$ cat src/rtl/instr_encoder.sv
// Field-level instruction request packer with a small first-word-fall-through
// output FIFO; illegal function codes are rejected and counted.
module instr_encoder #(
  parameter int DWIDTH = 32,
  parameter int RWIDTH = 6,
  parameter int IMM_IN = 15,
  parameter int DEPTH  = 4
) (
  input  logic                       clk,
  input  logic                       rst,
  input  logic                       in_valid,
  output logic                       in_ready,
  input  logic                       in_ri,
  input  logic [RWIDTH-1:0]          in_rs,
  input  logic [RWIDTH-1:0]          in_rd,
  input  logic [3:0]                 in_fx,
  input  logic [RWIDTH-1:0]          in_rt,
  input  logic [IMM_IN-1:0]          in_imm,
  output logic                       out_valid,
  input  logic                       out_ready,
  output logic [DWIDTH-1:0]          out_data,
  output logic                       out_ld,
  output logic                       out_st,
  output logic                       err,
  output logic [$clog2(DEPTH):0]     level,
  output logic [7:0]                 err_count
);

  localparam int AW = $clog2(DEPTH);
  localparam int LW = AW + 1;
  localparam logic [LW-1:0] LVL_FULL = LW'(DEPTH);
  localparam logic [LW-1:0] LVL_ZERO = LW'(0);
  localparam logic [AW-1:0] PTR_ONE  = AW'(1);

  function automatic logic fx_legal(input logic [3:0] fx);
    case (fx)
      4'b0000, 4'b0011, 4'b1000, 4'b1001, 4'b1011, 4'b1010,
      4'b1101, 4'b0010, 4'b0100, 4'b0110, 4'b1111: fx_legal = 1'b1;
      default:                                     fx_legal = 1'b0;
    endcase
  endfunction

  function automatic logic [DWIDTH-1:0] encode(
    input logic              ri,
    input logic [RWIDTH-1:0] rs,
    input logic [RWIDTH-1:0] rd,
    input logic [3:0]        fx,
    input logic [RWIDTH-1:0] rt,
    input logic [IMM_IN-1:0] imm
  );
    if (ri) begin
      encode = {1'b1, rs, rd, fx, imm};
    end else begin
      encode = {1'b0, rs, rd, fx, rt, imm[8:0]};
    end
  endfunction

  logic [DWIDTH-1:0] mem_r [DEPTH];
  logic              ld_mem_r [DEPTH];
  logic              st_mem_r [DEPTH];
  logic [AW-1:0]     wptr_r, rptr_r;
  logic [LW-1:0]     level_r;
  logic              in_ready_r, out_valid_r, out_ld_r, out_st_r, err_r;
  logic [DWIDTH-1:0] out_data_r;
  logic [7:0]        err_count_r;

  logic              accept_s, push_s, pop_s, reject_s;
  logic              word_ld_s, word_st_s, head_ld_s, head_st_s;
  logic [DWIDTH-1:0] word_s, head_s;
  logic [LW-1:0]     level_nxt_s, level_after_pop_s;
  logic [AW-1:0]     rptr_nxt_s;

  // Handshake decode, next occupancy and the head word visible after this edge
  always_comb begin
    accept_s          = in_valid && in_ready_r;
    push_s            = accept_s && fx_legal(in_fx);
    reject_s          = accept_s && !fx_legal(in_fx);
    pop_s             = out_valid_r && out_ready;
    word_s            = encode(in_ri, in_rs, in_rd, in_fx, in_rt, in_imm);
    word_ld_s         = (in_fx == 4'b0100);
    word_st_s         = (in_fx == 4'b0110);
    level_after_pop_s = level_r - LW'(pop_s);
    level_nxt_s       = level_after_pop_s + LW'(push_s);
    rptr_nxt_s        = pop_s ? (rptr_r + PTR_ONE) : rptr_r;
    head_s            = {DWIDTH{1'b0}};
    head_ld_s         = 1'b0;
    head_st_s         = 1'b0;
    if (level_nxt_s == LVL_ZERO) begin
      head_s    = {DWIDTH{1'b0}};
      head_ld_s = 1'b0;
      head_st_s = 1'b0;
    end else if (push_s && (level_after_pop_s == LVL_ZERO)) begin
      // The FIFO drains and refills in one edge: the incoming word becomes head
      head_s    = word_s;
      head_ld_s = word_ld_s;
      head_st_s = word_st_s;
    end else begin
      head_s    = mem_r[rptr_nxt_s];
      head_ld_s = ld_mem_r[rptr_nxt_s];
      head_st_s = st_mem_r[rptr_nxt_s];
    end
  end

  // FIFO storage write port
  always_ff @(posedge clk) begin
    if (push_s && !rst) begin
      mem_r[wptr_r]    <= word_s;
      ld_mem_r[wptr_r] <= word_ld_s;
      st_mem_r[wptr_r] <= word_st_s;
    end
  end

  // Pointers, occupancy, registered outputs and reject accounting
  always_ff @(posedge clk) begin
    if (rst) begin
      wptr_r      <= {AW{1'b0}};
      rptr_r      <= {AW{1'b0}};
      level_r     <= LVL_ZERO;
      in_ready_r  <= 1'b1;
      out_valid_r <= 1'b0;
      out_data_r  <= {DWIDTH{1'b0}};
      out_ld_r    <= 1'b0;
      out_st_r    <= 1'b0;
      err_r       <= 1'b0;
      err_count_r <= 8'd0;
    end else begin
      if (push_s) begin
        wptr_r <= wptr_r + PTR_ONE;
      end
      rptr_r      <= rptr_nxt_s;
      level_r     <= level_nxt_s;
      in_ready_r  <= (level_nxt_s < LVL_FULL);
      out_valid_r <= (level_nxt_s != LVL_ZERO);
      out_data_r  <= head_s;
      out_ld_r    <= head_ld_s;
      out_st_r    <= head_st_s;
      err_r       <= reject_s;
      if (reject_s && (err_count_r != 8'hFF)) begin
        err_count_r <= err_count_r + 8'd1;
      end
    end
  end

  assign in_ready  = in_ready_r;
  assign out_valid = out_valid_r;
  assign out_data  = out_data_r;
  assign out_ld    = out_ld_r;
  assign out_st    = out_st_r;
  assign err       = err_r;
  assign level     = level_r;
  assign err_count = err_count_r;

endmodule

$ cat config.mk
export PLATFORM = asap7
export DESIGN_NAME = instr_encoder
export DESIGN_NICKNAME = d
export VERILOG_FILES = /design/src/rtl/instr_encoder.sv
export SDC_FILE = /design/constraint.sdc
export NUM_CORES = 1
export LEC_CHECK = 0
export ABC_AREA = 1
export BUFFER_PORTS_ARGS = -buffer_cell BUFx2_ASAP7_75t_R
export CORE_MARGIN = 1.2
export CORE_UTILIZATION = 56
export CORNER = WC
export CTS_BUF_LIST = BUFx4_ASAP7_75t_R
export DETAILED_ROUTE_END_ITERATION = 8
export PLACE_DENSITY_LB_ADDON = 0.2
export SYNTH_ARGS = -nofsm -noshare
export SYNTH_HDL_FRONTEND = slang
export SYNTH_SLANG_ARGS = --single-unit
$ cat constraint.sdc
# times in ps, capacitances in fF
create_clock -name clk -period 471 [get_ports clk]
set_input_delay 94.2 -clock clk [delete_from_list [all_inputs] [get_ports clk]]
set_output_delay 94.2 -clock clk [all_outputs]
set_load 1 [all_outputs]
==> results of run 1 <==
-- logic make-up (layout without fill, tap and decap cells) --
| group | count (synthesis) | in the layout |
|---|---|---|
| AOI/OAI and AO/OA | 368 | 368 |
| DFF | 188 | 188 |
| xor gates and xnor gates | 12 | 12 |
| and+or+nand+nor | 334 | 334 |
| buffers and inverters | 159 | 264 |
-- state kept, by name, indices dropped and copies added (netlist names) --
signal and cells:
out_st 1, in_ready 1, rptr_r 2, out_ld 1
err 1, st_mem_r 4, err_count 8, level 3
ld_mem_r 4, out_valid 1, wptr_r 2, mem_r 128
out_data 32
-- metrics by stage --
| stage | total power [W] | hold slack (ps) | std cells |
|---|---|---|---|
| 3_5_place_dp | 0.00160 | 79.2 | 1250 |
| 4_1_cts | 0.00179 | 10.5 | 1281 |
| 3_3_place_gp | 0.00159 | 78.9 | 1250 |
| 2_1_floorplan | 0.00146 | 77.0 | 1061 |
| 5_1_grt | 0.00185 | 5.53 | 1282 |
| 6_report | 0.00178 | 13.3 | 1282 |
-- power breakdown --
group | total, W | switching (W) | internal, W
clock | 0.000199 | 0.000133 | 0.0000659
combinational | 0.000843 | 0.000473 | 0.000369
sequential | 0.000739 | 0.000112 | 0.000627
-- layer usage --
layer	GRT usage, %	vias to the layer above
M1	-	3760
M5	2.09	0
M3	19.3	516
M6	0	0
M7	0	-
M2	25.6	5209
M4	2.99	56
-- layout make-up --
type | count | share of cell area [%]
Tap cell | 116 | 2.14
Multi-Input combinational cell | 714 | 50.1
Timing Repair Buffer | 162 | 8.97
Clock inverter | 13 | 1.00
Clock buffer | 18 | 1.16
Sequential cell | 188 | 34.6
Inverter | 71 | 2.04
-- path summary, 6_finish.rpt --
| check | startpoint | end | slack, ps | cells past startpoint |
|---|---|---|---|---|
| max | out_valid | out_data[13] | 14 | 8 |
| max reg2reg | out_valid | out_data[13] | 14 | 8 |
| min reg2reg | mem_r[0][14] | mem_r[0][14] | 79 | 1 |
| min | in_rs[1] | mem_r[3][26] | 13 | 3 |
-- cells in the mapped netlist (3+ instances only) --
master / number
AOI21x1_ASAP7_75t_R: 215
DFFHQNx1_ASAP7_75t_R: 188
NOR2x1_ASAP7_75t_R: 121
OAI21x1_ASAP7_75t_R: 99
NOR3x1_ASAP7_75t_R: 79
BUFx2_ASAP7_75t_R: 69
INVx1_ASAP7_75t_R: 68
NAND2x1_ASAP7_75t_R: 61
AO21x1_ASAP7_75t_R: 52
AND4x1_ASAP7_75t_R: 34
OR3x1_ASAP7_75t_R: 18
BUFx3_ASAP7_75t_R: 12
XOR2x2_ASAP7_75t_R: 11
AND2x2_ASAP7_75t_R: 9
BUFx6f_ASAP7_75t_R: 7
NAND2x2_ASAP7_75t_R: 3
NAND3x1_ASAP7_75t_R: 3
-- worst max-delay path: stages, from the launching register on --
cell                  delay [ps]
DFFHQNx1_ASAP7_75t_R         102
INVx3_ASAP7_75t_R             28
NAND2x2_ASAP7_75t_R           22
XOR2x2_ASAP7_75t_R            91
XOR2x1_ASAP7_75t_R            56
NOR2x2_ASAP7_75t_R            24
AOI21x1_ASAP7_75t_R           35
BUFx6f_ASAP7_75t_R            50
AOI21x1_ASAP7_75t_R           24
-- timing repair --
action / 4_1_cts / 5_1_grt
resized for setup: 0 / 3
setup endpoints to repair: 0 / 32
setup buffers: 0 / 1
==> summary.txt, run 1 <==
Global route
  – Wire length of the first global-routing pass: 4510 µm
  – Maximum number of pins on one net before global-route repair: 37
  – Total track usage: 10.2%
  – Total congestion overflow after global routing: 0
  – Via count of the first global-routing pass: 8797

Timing
  – Setup slack after layout: 14.0 ps
  – Final critical-path required period: 457 ps
  – RSZ-0062 raised after global routing: false
  – Fin Clk Skew: 9.31 ps
  – Transition at the pin with the smallest max-transition slack: 149 ps
  – Final TNS setup: 0 ps
  – Final Max Slew Viols: 0
  – Fin crit share: 97.0%
  – Worst slew slack as a fraction of its limit: 53.5%
  – Fmax achieved: 2190 MHz
  – Endpoints failing hold: 0
  – Number of setup violations in the final report: 0

Drt
  – WL M2: 1150 µm
  – Drt total wl: between 2000 and 3000 µm
  – DRC marker count from the first detailed-route iteration: 103
  – Wire length on M4: ~300 µm
  – Mean routed wirelength per cell: 2.18 µm
  – Remaining antenna violation count: 0
  – Number of remaining DRC errors: 0
  – Max layer used: M5
  – Vias: 9541
  – Average vias per placed instance: 7.44
  – Number of search-and-repair iterations in the first detailed-routing pass: 4
  – Detailed-routed wire length on M3: roughly 1300 µm

CTS
  – Clock tree root driver cell: BUFx4_ASAP7_75t_R
  – Number of buffers on the longest clock path: 2
  – Clock tree from TritonCTS: built
  – Clock tree sinks: 188
  – Cts-stage hold buffer count: 0
  – Clock insertion delay at the later pin of the skew report: 115 ps
  – Number of CTS-inserted buffers: 17
  – Clock slew at reported path FFs: approximately 47 ps
  – H-Tree Depth: 4

Floorplan
  – Site Rows: 58
  – Starting density of the core: between 50 and 60%
  – Die Y: 18.5 µm
  – IO Pins: 90
  – Core ar.: between 200 and 300 µm²
  – Horizontal die dimension: approximately 18 µm
  – Die area: about 340 µm²

Worst setup path
  – Largest fanout on the critical path: 19
  – Critical path data required time: 579 ps
  – Type of element capturing the critical path: flop
  – Kind of critical path: flop to flop
  – CP Launch Type: flop
  – Signal arrival time at the worst endpoint: 565 ps

Logic synthesis
  – Main combinational cell family by area after synthesis: compound AO/OA/AOI/OAI gates
  – XOR/XNOR Fraction of Synth Area: 1.34%
  – Fraction of the mapped netlist area in adder cells: 0%
  – Share of flip-flops with an asynchronous set or reset: 0%
  – Number of distinct standard cells referenced by the synthesized netlist: 25
  – Post-Synthesis Cells: roughly 1.1k
  – Yosys reg bits: 188
  – Largest cells by area after synthesis: DFFHQNx1_ASAP7_75t_R, AOI21x1_ASAP7_75t_R, NOR3x1_ASAP7_75t_R, OAI21x1_ASAP7_75t_R, NOR2x1_ASAP7_75t_R
  – Area of the mapped netlist: 144 µm²
  – Synthesized-area fraction occupied by and/or/nand/nor cells: 24.9%
  – Sequential share of the synthesized area: about 38%
  – Number of warnings reported in the yosys synthesis log: 1
  – Avg Inst Size Synth: 0.136 µm²
  – Predominant post-synthesis flop cell: DFFHQNx1_ASAP7_75t_R
  – Syn_nets: around 1.1k
  – Share of the synthesized area in the top cell type: between 30 and 40%
  – Cell taking the most area after synthesis: DFFHQNx1_ASAP7_75t_R
  – Complex-gate fraction of the synthesized area: 28.7%

Placed design
  – Place WS: -11.6 ps
  – Placed instance area: 155 µm²
  – Weighted congestion at the end of routability-driven global placement: 0.550
  – Final HPWL from detailed placement: 2010 µm
  – I/O Buffers: 89

Layout
  – Number of nets in the final layout: 1196
  – N_diodes: 0
  – Post-route standard cell area excluding fillers: 158 µm²
  – Most common cell after layout, fill and taps aside: AOI21x1_ASAP7_75t_R
  – Area Growth Syn to Fin: 9.68%
  – Filler instances: 1365
  – Multi-input gate area: a little under 80 µm²
  – Final core occ: approximately 63%
  – FF/Latch Area: around 55 µm²
  – Share of final-layout standard cells stronger than drive strength 1: 19.3%
  – Highest-count cells in the layout ignoring fill and taps: AOI21x1_ASAP7_75t_R, DFFHQNx1_ASAP7_75t_R, NOR2x1_ASAP7_75t_R

Power and ir drop
  – PD cells: 11300 mW/mm²
  – Worst VDD drop: 4.19 mV
  – Static power due to leakage: 1820 nW

Run
  – Max-cap violations: 0

Run status
  – Status: finished clean

Worst hold path
  – Class of the tightest hold or removal check: input port to flop
(Power assumes the default switching activity.)
==> inputs of run 2 (changes only) <==
--- a/config.mk
+++ b/config.mk
@@ -5,13 +5,13 @@
 export SDC_FILE = /design/constraint.sdc
 export NUM_CORES = 1
 export LEC_CHECK = 0
-export ABC_AREA = 1
 export BUFFER_PORTS_ARGS = -buffer_cell BUFx2_ASAP7_75t_R
 export CORE_MARGIN = 1.2
-export CORE_UTILIZATION = 56
+export CORE_UTILIZATION = 55
 export CORNER = WC
 export CTS_BUF_LIST = BUFx4_ASAP7_75t_R
 export DETAILED_ROUTE_END_ITERATION = 8
+export GPL_TIMING_DRIVEN = 0
 export PLACE_DENSITY_LB_ADDON = 0.2
 export SYNTH_ARGS = -nofsm -noshare
 export SYNTH_HDL_FRONTEND = slang
==> summary.txt, run 2 <==
Run status
  – Status: finished clean

Logic synthesis
  – Most common cell in the synthesized netlist: DFFHQNx1_ASAP7_75t_R
  – Post-Synthesis Cells: 958
  – Share of flip-flops with an asynchronous set or reset: 0%
  – Syn_nets: 1000
  – Number of warnings reported in the yosys synthesis log: 1
  – Most numerous cell types in the synthesized netlist: DFFHQNx1_ASAP7_75t_R, NAND2x1_ASAP7_75t_R, OA21x2_ASAP7_75t_R, INVx1_ASAP7_75t_R, OA211x2_ASAP7_75t_R
  – Largest cells by area after synthesis: DFFHQNx1_ASAP7_75t_R, OA21x2_ASAP7_75t_R, NAND2x1_ASAP7_75t_R, OA211x2_ASAP7_75t_R, AOI211x1_ASAP7_75t_R
  – Predominant post-synthesis flop cell: DFFHQNx1_ASAP7_75t_R
  – Cell taking the most area after synthesis: DFFHQNx1_ASAP7_75t_R
  – Number of distinct standard cells referenced by the synthesized netlist: 32
  – Share of the synthesized area in the top cell type: 42.9%
  – Sequential share of the synthesized area: about 43%
  – Yosys reg bits: 188
  – Area of the mapped netlist: 128 µm²
  – Avg Inst Size Synth: 0.133 µm²

Worst setup path
  – Kind of critical path: flop to flop
  – Type of element capturing the critical path: flop
  – Signal arrival time at the worst endpoint: slightly below 600 ps
  – Minimum setup slack among reg-to-reg paths: 3 ps
  – Critical path data required time: 581 ps
  – Largest fanout on the critical path: 10
  – CP Launch Type: flop

Floorplan
  – Starting density of the core: between 50% and 60%
  – Die Y: 17.6 µm
  – Core ar.: 225 µm²
  – Horizontal die dimension: approximately 18 µm
  – Die area: 311 µm²
  – IO Pins: 90
  – Site Rows: 55

Drt
  – Number of remaining DRC errors: 0
  – Remaining antenna violation count: 0
  – Drt total wl: between 2000 and 3000 µm
  – Mean routed wirelength per cell: ~2.1 µm
  – WL M2: 1010 µm
  – Vias: roughly 8.5k
  – Average vias per placed instance: 7.09
  – Number of search-and-repair iterations in the first detailed-routing pass: 4
  – Wire length on M4: 233 µm
  – DRC marker count from the first detailed-route iteration: 141
  – Detailed-routed wire length on M3: 1230 µm

Run
  – Max-cap violations: 0

Worst hold path
  – Class of the tightest hold or removal check: input port to flop

CTS
  – Number of CTS-inserted buffers: 17
  – Clock insertion delay at the later pin of the skew report: 116 ps
  – Clock tree from TritonCTS: built
  – Clock tree root driver cell: BUFx4_ASAP7_75t_R
  – Clock slew at reported path FFs: 44 ps
  – Clock tree sinks: 188
  – Number of buffers on the longest clock path: 2
  – H-Tree Depth: 4

Power and ir drop
  – PD cells: 9400 mW/mm²
  – Static power due to leakage: 1920 nW
  – Worst VDD drop: between 3 and 4 mV

Timing
  – RSZ-0062 raised after global routing: true
  – Fin crit share: 99.3%
  – Fin Clk Skew: 8.92 ps
  – Number of setup violations in the final report: 0
  – Worst slew slack as a fraction of its limit: between 70% and 80%
  – Transition at the pin with the smallest max-transition slack: 91.5 ps
  – Worst hold slack: ~10 ps
  – Final critical-path required period: 468 ps
  – Fmax achieved: 2140 MHz
  – Final Max Slew Viols: 0
  – Endpoints failing hold: 0

Global route
  – Via count of the first global-routing pass: 7863
  – Total congestion overflow after global routing: 0
  – Maximum number of pins on one net before global-route repair: 17
  – Total track usage: between 10% and 20%
  – Wire length of the first global-routing pass: 3940 µm

Placed design
  – I/O Buffers: 86
  – Final HPWL from detailed placement: around 1800 µm
  – Weighted congestion at the end of routability-driven global placement: 0.556

Layout
  – Final core occ: 64.6%
  – Share of final-layout standard cells stronger than drive strength 1: 46.4%
  – N_diodes: 0
  – Number of nets in the final layout: 1113
  – Most common cell after layout, fill and taps aside: DFFHQNx1_ASAP7_75t_R
  – Highest-count cells in the layout ignoring fill and taps: DFFHQNx1_ASAP7_75t_R, BUFx2_ASAP7_75t_R, OA21x2_ASAP7_75t_R
  – Register with the most flip-flops: mem_r
  – Area Growth Syn to Fin: 13.9%
  – Number of flip-flops under the largest register name: 128
## run 2: logic make-up (layout without fill, tap and decap cells)
logic type / Yosys count / count (layout) / share of synthesized area (%)
buffers and inverters: 197 / 323 / 11.5
xor gates and xnor gates: 9 / 9 / 1.14
DFF: 188 / 188 / 42.9
and+or+nand+nor: 270 / 270 / 18.8
AOI/OAI and AO/OA: 294 / 294 / 25.7
## run 2: timing repair
action / in CTS / in global routing
endpoints found under the hold margin: 0 / 8
resized for setup: 11 / 11
pin swaps: 1 / 0
gates cloned: 0 / 1
setup buffers: 6 / 1
setup endpoints to repair: 34 / 34
hold buffers: 0 / 2
## run 2: stage by stage
step | instances | power [W] | instance area (µm²) | TNS, ps | setup slack (ps)
2_1_floorplan | 958 | 0.00111 | 132 | -662 | -9.40
3_3_place_gp | 1154 | 0.00118 | 141 | -4775 | -65.3
4_1_cts | 1192 | 0.00137 | 145 | 0 | 1.43
6_report | 1194 | 0.00137 | 146 | 0 | 3.20
3_5_place_dp | 1154 | 0.00118 | 141 | -5067 | -66.9
5_1_grt | 1194 | 0.00141 | 146 | -40.3 | -3.97
## run 2: layout make-up
type	count	area, µm²
plain buffers	100	12.2
clock buffers	21	2.14
clock inverters	11	0.875
fillers	1184	79.7
inverters	95	4.18
multi-input cells	573	61.1
flip-flops and latches	188	54.8
well taps	110	3.21
repair buffers	96	7.09
## run 2: final timing paths
path	startpoint	to	cells past startpoint
worst max register to register	level[0]	out_data[3]	8
worst max-delay path	level[0]	out_data[3]	8
worst min-delay path	rst	err_count[7]	2
worst min register to register	err_count[7]	err_count[7]	1
## run 2: worst max-delay path, stage by stage (launching register included)
cell and delay, ps:
DFFHQNx1_ASAP7_75t_R 88, OR2x2_ASAP7_75t_R 41, AO21x1_ASAP7_75t_R 34, OR4x1_ASAP7_75t_R 68
OA21x2_ASAP7_75t_R 42, OA31x2_ASAP7_75t_R 65, BUFx6f_ASAP7_75t_R 42, OA211x2_ASAP7_75t_R 54
BUFx3_ASAP7_75t_R 28
## run 2: power by group
part / internal, W / switching (W) / leakage, nW / total, W
sequential: 0.000590 / 0.0000919 / 580 / 0.000682
combinational: 0.000310 / 0.000177 / 1290 / 0.000489
clock: 0.0000706 / 0.000127 / 48.1 / 0.000197
total: 0.000970 / 0.000396 / 1920 / 0.00137
## run 2: per-layer routing
metal | share of wire, % | GRT usage, %
M5 | 2.2 | 1.92
M6 | 0 | 0
M7 | 0 | 0
M3 | 49 | 20.3
M4 | 9.2 | 2.82
M2 | 40 | 23.8
